==> config.mk <==
export PLATFORM = ihp-sg13g2
export DESIGN_NAME = mem_bus_ctrl
export DESIGN_NICKNAME = d
export VERILOG_FILES = /design/src/rtl/mem_bus_ctrl.sv
export SDC_FILE = /design/constraint.sdc
export NUM_CORES = 1
export LEC_CHECK = 0
export ABC_CLOCK_PERIOD_IN_PS = 1690
export BUFFER_PORTS_ARGS = -buffer_cell sg13g2_buf_4
export CAP_MARGIN = 30
export CORE_UTILIZATION = 56
export CTS_CLUSTER_DIAMETER = 50
export CTS_CLUSTER_SIZE = 7
export DETAILED_ROUTE_END_ITERATION = 6
export GPL_TIMING_DRIVEN = 0
export PLACE_DENSITY = 0.87
export SYNTH_ARGS = -nofsm -noshare
export SYNTH_HDL_FRONTEND = slang
export SYNTH_SLANG_ARGS = --single-unit
==> constraint.sdc <==
create_clock -name clock -period 1.69 [get_ports clock]
set_input_delay 0.0845 -clock clock [delete_from_list [all_inputs] [get_ports clock]]
set_output_delay 0.0845 -clock clock [all_outputs]
set_load 0.005 [all_outputs]
==> src/rtl/mem_bus_ctrl.sv <==
// Memory bus controller: CPU request/ready handshake to single-cycle word RAM accesses.
// Latency: ready is seen WAIT_STATES+2 edges after the request is taken (1 edge for a bad address).
// Backpressure: one transaction in flight; cpu_req is ignored until the FSM is back in IDLE.
//
// Ports:
//   clock, reset                        - system clock, synchronous active-low reset
//   cpu_req/cpu_wr/cpu_addr/cpu_wdata   - CPU request, held until cpu_ready
//   cpu_ready/cpu_rdata/cpu_err         - one-cycle completion pulse, held read data, error flag
//   mem_address/mem_write_en/           - RAM address, one-cycle write strobe, write data
//   mem_data_out/mem_data_in              and combinational read data
//   read_count/write_count/err_count    - completion statistics
module mem_bus_ctrl #(
  parameter int unsigned WAIT_STATES = 2,
  parameter logic [16:0] MEM_TOP     = 17'h0007f
) (
  input  logic         clock,
  input  logic         reset,
  input  logic         cpu_req,
  input  logic         cpu_wr,
  input  logic [15:31] cpu_addr,
  input  logic [0:31]  cpu_wdata,
  output logic         cpu_ready,
  output logic [0:31]  cpu_rdata,
  output logic         cpu_err,
  output logic [15:31] mem_address,
  output logic         mem_write_en,
  output logic [0:31]  mem_data_out,
  input  logic [0:31]  mem_data_in,
  output logic [15:0]  read_count,
  output logic [15:0]  write_count,
  output logic [7:0]   err_count
);

  typedef enum logic [2:0] {
    ST_IDLE,
    ST_WAIT,
    ST_ACCESS,
    ST_DONE,
    ST_ERROR
  } state_t;

  // WAIT counts down to zero inclusive, so it lasts WAIT_LOAD+1 = WAIT_STATES cycles.
  localparam logic [3:0] WAIT_LOAD = (WAIT_STATES == 0) ? 4'd0 : 4'(WAIT_STATES - 1);

  state_t        state_q, state_d;
  logic [3:0]    wait_cnt_q, wait_cnt_d;
  logic          wr_q, wr_d;
  logic [15:31]  mem_address_q, mem_address_d;
  logic [0:31]   mem_data_out_q, mem_data_out_d;
  logic          mem_write_en_q, mem_write_en_d;
  logic          cpu_ready_q, cpu_ready_d;
  logic          cpu_err_q, cpu_err_d;
  logic [0:31]   cpu_rdata_q, cpu_rdata_d;
  logic [15:0]   read_count_q, read_count_d;
  logic [15:0]   write_count_q, write_count_d;
  logic [7:0]    err_count_q, err_count_d;

  always_comb begin
    state_d        = state_q;
    wait_cnt_d     = wait_cnt_q;
    wr_d           = wr_q;
    mem_address_d  = mem_address_q;
    mem_data_out_d = mem_data_out_q;
    cpu_rdata_d    = cpu_rdata_q;
    read_count_d   = read_count_q;
    write_count_d  = write_count_q;
    err_count_d    = err_count_q;

    case (state_q)
      ST_IDLE: begin
        if (cpu_req) begin
          // Request fields are captured once here; later input changes are ignored.
          mem_address_d  = cpu_addr;
          mem_data_out_d = cpu_wdata;
          wr_d           = cpu_wr;
          if (cpu_addr > MEM_TOP) begin
            state_d = ST_ERROR;
          end else if (WAIT_STATES == 0) begin
            state_d = ST_ACCESS;
          end else begin
            wait_cnt_d = WAIT_LOAD;
            state_d    = ST_WAIT;
          end
        end
      end

      ST_WAIT: begin
        if (wait_cnt_q == 4'd0) begin
          state_d = ST_ACCESS;
        end else begin
          wait_cnt_d = wait_cnt_q - 4'd1;
        end
      end

      ST_ACCESS: begin
        if (!wr_q) begin
          cpu_rdata_d = mem_data_in;
        end
        state_d = ST_DONE;
      end

      ST_DONE: begin
        // Counters wrap naturally at 16'hffff.
        if (wr_q) begin
          write_count_d = write_count_q + 16'd1;
        end else begin
          read_count_d = read_count_q + 16'd1;
        end
        state_d = ST_IDLE;
      end

      ST_ERROR: begin
        if (err_count_q != 8'hff) begin
          err_count_d = err_count_q + 8'd1;
        end
        state_d = ST_IDLE;
      end

      default: begin
        state_d = ST_IDLE;
      end
    endcase

    // Outputs are registered from the next state so each one is a pure decode of
    // the state register: the write strobe covers exactly the ACCESS cycle and the
    // ready/err pulse covers exactly the DONE or ERROR cycle.
    mem_write_en_d = (state_d == ST_ACCESS) && wr_d;
    cpu_ready_d    = (state_d == ST_DONE) || (state_d == ST_ERROR);
    cpu_err_d      = (state_d == ST_ERROR);
  end

  always_ff @(posedge clock) begin
    if (!reset) begin
      state_q        <= ST_IDLE;
      wait_cnt_q     <= 4'd0;
      wr_q           <= 1'b0;
      mem_address_q  <= '0;
      mem_data_out_q <= '0;
      mem_write_en_q <= 1'b0;
      cpu_ready_q    <= 1'b0;
      cpu_err_q      <= 1'b0;
      cpu_rdata_q    <= '0;
      read_count_q   <= 16'd0;
      write_count_q  <= 16'd0;
      err_count_q    <= 8'd0;
    end else begin
      state_q        <= state_d;
      wait_cnt_q     <= wait_cnt_d;
      wr_q           <= wr_d;
      mem_address_q  <= mem_address_d;
      mem_data_out_q <= mem_data_out_d;
      mem_write_en_q <= mem_write_en_d;
      cpu_ready_q    <= cpu_ready_d;
      cpu_err_q      <= cpu_err_d;
      cpu_rdata_q    <= cpu_rdata_d;
      read_count_q   <= read_count_d;
      write_count_q  <= write_count_d;
      err_count_q    <= err_count_d;
    end
  end

  assign cpu_ready    = cpu_ready_q;
  assign cpu_err      = cpu_err_q;
  assign cpu_rdata    = cpu_rdata_q;
  assign mem_address  = mem_address_q;
  assign mem_data_out = mem_data_out_q;
  assign mem_write_en = mem_write_en_q;
  assign read_count   = read_count_q;
  assign write_count  = write_count_q;
  assign err_count    = err_count_q;

endmodule
==> flow_summary.json, run 1 <==
{
  "status": "finished with violations",
  "violations": "fanout limit",
  "ff2ff_setup_slack_ps": 100,
  "worst_pin_slew_ps": 399,
  "antennaDiodeCount": 0,
  "start_util_pct": 56.9,
  "grt_max_degree": 17,
  "hold_violations": 0,
  "grt-ovfl-total": 0,
  "most-common-layout-cells": "buf_4 (218), dfrbpq_1 (131), tiehi (131)",
  "synth_top_area_share_pct": 56.9,
  "r2r_end": "read_count[11]",
  "finalSetupViolations": 0,
  "taps": 0,
  "synth_area_leader_cell": "dfrbpq_1",
  "ir_drop_v": 0.0169,
  "p_int_mw": 7.48,
  "end_kind": "flip-flop",
  "nNetsFinal": 1175,
  "cts_tree": "done",
  "drive_gt1_share_pct": 26.4,
  "r2r_start": "state_q[2]",
  "core_area_sq_um": 19800,
  "cap_viol_max_count": 0,
  "fin_area_sq_um": 18200,
  "cts-root-buf": "buf_8",
  "r2r_cells": 10,
  "dieArea_sq_um": 31300,
  "clockPowerShare_pct": 45.0,
  "critPathLaunchType": "flip-flop",
  "viasPerCell": 5.97,
  "hpwl_microns": 21300,
  "die_y_microns": 177,
  "wl_metal3_microns": 12700,
  "fin_crit_sh_pct": 94.1,
  "seqPwrFrac_pct": 48.1,
  "fill_cells": 439,
  "relSlewSlack_pct": 84.1,
  "via_count": 6510,
  "final_common_cell": "buf_4",
  "drt-wirelength-per-cell_microns": 33.5,
  "route.metal4.wl_microns": 2780,
  "die_w_microns": 177,
  "drv_fanout": 1,
  "antenna_found_initial": 0,
  "first_global_vias": 6398,
  "route.detailed.drc": 0,
  "rows": 37,
  "num_io_pins": 209,
  "port_buffers": 207,
  "synthCells": 593,
  "htree_num_levels": 5,
  "synth.distinct_cells": 32,
  "cts_setup_buffers": 0,
  "slew_violations": 0,
  "switching_power_mw": 1.52,
  "critPathKind": "flip-flop to flip-flop",
  "hold_ws_ps": 10.3,
  "clock_path_buffers": 3,
  "insertion_delay_ps": 370,
  "area_delta_synth_final_pct": 61.7,
  "path_max_fanout": 8,
  "swShare_pct": 16.9,
  "clkTransAtPathRegs_ps": 20,
  "ant_nets": 0,
  "p_leak_nw": 317,
  "yosys_warnings": 1,
  "syn-cell-area_sq_um": 11300,
  "crit_arrival_ps": 1830,
  "multi_input_area_sq_um": 4270,
  "seq_area_frac_synth_pct": 56.9,
  "worstSetupStartpoint": "state_q[2]",
  "worstPathRequired_ps": 1930,
  "ys_top_cells_by_area": "dfrbpq_1 (57%), mux2_1 (9.8%), and2_1 (4.8%)",
  "ys.flop_type": "dfrbpq_1",
  "regArea_sq_um": 6420,
  "setup_tns_ps": 0,
  "dr.pass1.iters": 5,
  "place_area_sq_um": 15500,
  "post-route-min-period_ps": 1590,
  "wirelength_microns": 36500,
  "grt_pass1_wl_microns": 52400,
  "grt_usage_pct": 15.3,
  "fin_skew_ps": 10.7,
  "ys_seq_elements": 131,
  "power_frac_comb_pct": 6.9,
  "gp_congestion": 0.580,
  "critPathCapture": "read_count[11]",
  "hold_path_class": "primary input to flip-flop",
  "rsz0062_at_grt": "no",
  "numCtsBuffers": 49,
  "timing.fmax_mhz": 629,
  "first_iter_violations": 541,
  "wl_metal2_microns": 20900,
  "syn_area_per_cell_sq_um": 19.0,
  "powerDensity_nw_per_um2": 494,
  "clock_sinks": 131
}
[timing repair]
item                       4_1_cts  5_1_grt
setup endpoints to repair        0        3
hold endpoints to repair        72        4
hold buffers                    72        4
resized for setup                0        2
[state kept, by name, summed over array words and instances, names as in the netlist, 3 cells and up]
signal        count
read_count       16
state_q           3
mem_data_out     32
err_count         8
cpu_rdata        32
mem_address      17
wait_cnt_q        4
write_count      16
[power groups by stage]
stage	clock network [mW]	registers, mW	logic, mW
2_1_floorplan	0	4.35	0.202
3_3_place_gp	0	4.36	0.430
3_5_place_dp	0	4.36	0.457
4_1_cts	3.95	4.33	0.573
5_1_grt	4.19	4.34	0.658
6_report	4.05	4.33	0.622
[per-layer routing]
metal	track usage [%]	part of all wire, %	up-vias
Metal5	0	0.13	-
Metal2	44.6	57	3161
Metal4	1.05	7.6	2
Metal1	-	-	2977
Metal3	18.7	35	370
[metrics by stage]
step	std cells	util [%]	power, mW	worst slack [ps]
3_5_place_dp	963	78.1	4.82	108
3_3_place_gp	930	76.9	4.79	414
4_1_cts	1087	91.7	8.85	81.4
5_1_grt	1091	92.1	9.18	2.14
6_report	1091	92.1	9.00	99.4
2_1_floorplan	723	-	4.55	533
[critical path: stages, from the launching register on]
cell and delay [ps]:
dfrbpq_1 190, buf_4 90, buf_1 130, nand3b_1 140
buf_2 120, or3_1 170, buf_4 100, buf_8 80
buf_1 150, nor3_2 130, mux2_1 180
[how the worst min path moves through the flow]
stage | startpoint | end | slack, ps | cells after the start
global placement | mem_data_in[23] | cpu_rdata[23] | 260 | 3
floorplan | mem_data_in[0] | cpu_rdata[0] | 190 | 2
finish | cpu_wr | wr_q | 10 | 3
detailed placement | mem_data_in[26] | cpu_rdata[26] | 260 | 3
global route | cpu_wr | wr_q | 3 | 3
CTS | cpu_wr | wr_q | 1 | 3
[cell type report]
cell class	instances	area share, %
Clock buffer	49	8.25
Multi-Input combinational cell	397	23.4
Tie cell	131	5.21
Timing Repair Buffer	316	24.6
Clock inverter	3	0.0896
Buffer	44	2.62
Inverter	20	0.597
Sequential cell	131	35.2
[kinds of logic after synthesis]
kind of cell / synth area share (%)
and+or+nand+nor: 20.5
DFF: 56.9
AOI/OAI and AO/OA: 5.79
buffers and inverters: 5.20
muxes: 9.81
xor gates and xnor gates: 1.67
other: 0.0644
[synthesized netlist by cell type (11+ instances only)]
master,count
a21oi_1,50
buf_1,18
xnor2_1,13
nor4_1,16
nand2b_1,34
o21ai_1,16
nor2_1,37
or3_1,14
buf_2,13
nand2_1,44
and2_1,60
dfrbpq_1,131
nor3_1,12
inv_1,20
mux2_1,61
buf_4,11
(Power assumes the default switching activity.)
==> inputs of run 2 (changes only) <==
- CORE_UTILIZATION: 56 -> 57
- CTS_BUF_LIST: not set -> sg13g2_buf_2
- PLACE_DENSITY: 0.87 -> 0.89
==> run 2 against run 1 <==
  * The flow still finishes with violations (fanout limit)
  * Combinational power barely moved
  * Clock skew rose by 13 ps
  * Largest power group unchanged
  * Sequential power fell by 0.9%
  * Critical path type unchanged
  * Core utilization fell by 1.5 points
  * Setup slack improved by 1.4 ps
==> flow_summary.json, run 2 (same netlist as run 1, synthesis figures left out) <==
{
  "status": "finished with violations",
  "violations": "fanout limit",
  "cap_viol_max_count": 0,
  "cts_tree": "done",
  "worstPathRequired_ps": 1980,
  "clockPowerShare_pct": 22.9,
  "setup_tns_ps": 0,
  "worst_pin_slew_ps": 325,
  "hold_ws_ps": 181,
  "drive_gt1_share_pct": 26.2,
  "seqPwrFrac_pct": 67.4,
  "switching_power_mw": 1.15,
  "ir_drop_v": 0.00527,
  "drt-wirelength-per-cell_microns": 30.8,
  "first_iter_violations": 560,
  "finalSetupViolations": 0,
  "rows": 36,
  "timing.fmax_mhz": 629,
  "via_count": 6330,
  "path_max_fanout": 8,
  "grt_usage_pct": 14.8,
  "fin_skew_ps": 24.1,
  "insertion_delay_ps": 430,
  "num_io_pins": 209,
  "first_global_vias": 6321,
  "wirelength_microns": 33800,
  "cts-root-buf": "buf_2",
  "critPathKind": "flip-flop to flip-flop",
  "port_buffers": 207,
  "power_frac_comb_pct": 9.8,
  "crit_arrival_ps": 1880,
  "dieArea_sq_um": 30900,
  "utilization_pct": 90.6,
  "relSlewSlack_pct": 87.0,
  "p_int_mw": 5.22,
  "grt_pass1_wl_microns": 50300,
  "viasPerCell": 5.77,
  "core_area_sq_um": 19100,
  "gp_congestion": 0.586,
  "grt_max_degree": 17,
  "htree_num_levels": 5,
  "fill_cells": 517,
  "swShare_pct": 18.1,
  "post-route-min-period_ps": 1590,
  "clkTransAtPathRegs_ps": 60,
  "die_y_microns": 176,
  "rsz0062_at_grt": "no",
  "clock_path_buffers": 3,
  "route.detailed.drc": 0,
  "die_w_microns": 176,
  "hold_path_class": "primary input to flip-flop",
  "most-common-layout-cells": "buf_4 (218), dfrbpq_1 (131), tiehi (131)",
  "dr.pass1.iters": 4,
  "taps": 0,
  "numCtsBuffers": 49,
  "hpwl_microns": 21300,
  "critPathLaunchType": "flip-flop",
  "fin_crit_sh_pct": 94.0,
  "nNetsFinal": 1182,
  "grt-ovfl-total": 0,
  "powerDensity_nw_per_um2": 369,
  "start_util_pct": 59.1,
  "p_leak_nw": 288,
  "end_kind": "flip-flop",
  "final_common_cell": "buf_4",
  "hold_violations": 0,
  "slew_violations": 0,
  "drv_fanout": 1,
  "ant_nets": 0,
  "antennaDiodeCount": 0,
  "antenna_found_initial": 0,
  "area_delta_synth_final_pct": 53.3,
  "clock_sinks": 131
}
==> run 2: cell types whose count changed in the layout (fill, tap and decap cells not counted) <==
cell / before / now
nor3_1: 11 / 12
dlygate4sd3_1: 76 / 83
buf_16: 17 / 1
nor3_2: 3 / 2
buf_8: 34 / 1
buf_2: 14 / 64
buf_1: 50 / 49
==> run 2: final timing paths <==
check / start / end / slack (ps) / depth (start not counted)
setup / recovery: state_q[2] / write_count[13] / 100 / 10
hold reg to reg: cpu_rdata[30] / cpu_rdata[30] / 320 / 2
hold / removal: cpu_req / state_q[0] / 180 / 5
setup reg to reg: state_q[2] / write_count[13] / 100 / 10
==> run 2: power groups by stage <==
stage | combinational [mW] | clock [mW] | sequential (mW)
after floorplan | 0.202 | 0 | 4.35
after global routing | 0.658 | 1.61 | 4.29
after global placement | 0.431 | 0 | 4.36
after detailed placement | 0.458 | 0 | 4.36
after CTS | 0.585 | 1.35 | 4.30
final | 0.622 | 1.46 | 4.29
==> run 2: repair_timing <==
item | CTS | global route
hold endpoints to repair | 83 | 2
resized for setup | 0 | 2
hold buffers | 82 | 1
setup buffers | 0 | 0
endpoints found under the setup margin | 0 | 5
==> run 2: routing by layer <==
metal | up-vias | GRT usage, % | routed length (microns)
Metal1 | 2976 | - | -
Metal2 | 3026 | 41.9 | 19000
Metal3 | 326 | 18.5 | 12200
Metal4 | 2 | 2.08 | 2520
Metal5 | - | 0 | 17
==> run 2: area by class of cell <==
type	count	area, sq um	area share (%)
Sequential cell	131	6420	37.1
Timing Repair Buffer	323	4600	26.6
Multi-Input combinational cell	397	4270	24.7
Tie cell	131	951	5.50
Buffer	44	477	2.76
Clock buffer	49	445	2.57
Inverter	20	109	0.630
Clock inverter	3	16.3	0.0945
==> run 2: per-stage QoR <==
step	instance area, sq um	total power [mW]	instances	worst slack [ps]
global route	17300	6.56	1098	5.71
detailed placement	15500	4.82	963	137
floorplan	12200	4.55	723	533
finish	17300	6.37	1098	101
CTS	17300	6.23	1097	116
global placement	15200	4.79	930	420
==> run 2: critical path, cell delays in order, from the launching register on <==
cell and delay (ps):
dfrbpq_1 200, buf_4 80, buf_1 130, nand3b_1 130, buf_2 120, or4_1 210
buf_4 110, buf_16 80, buf_1 130, or3_1 180, a21oi_2 70
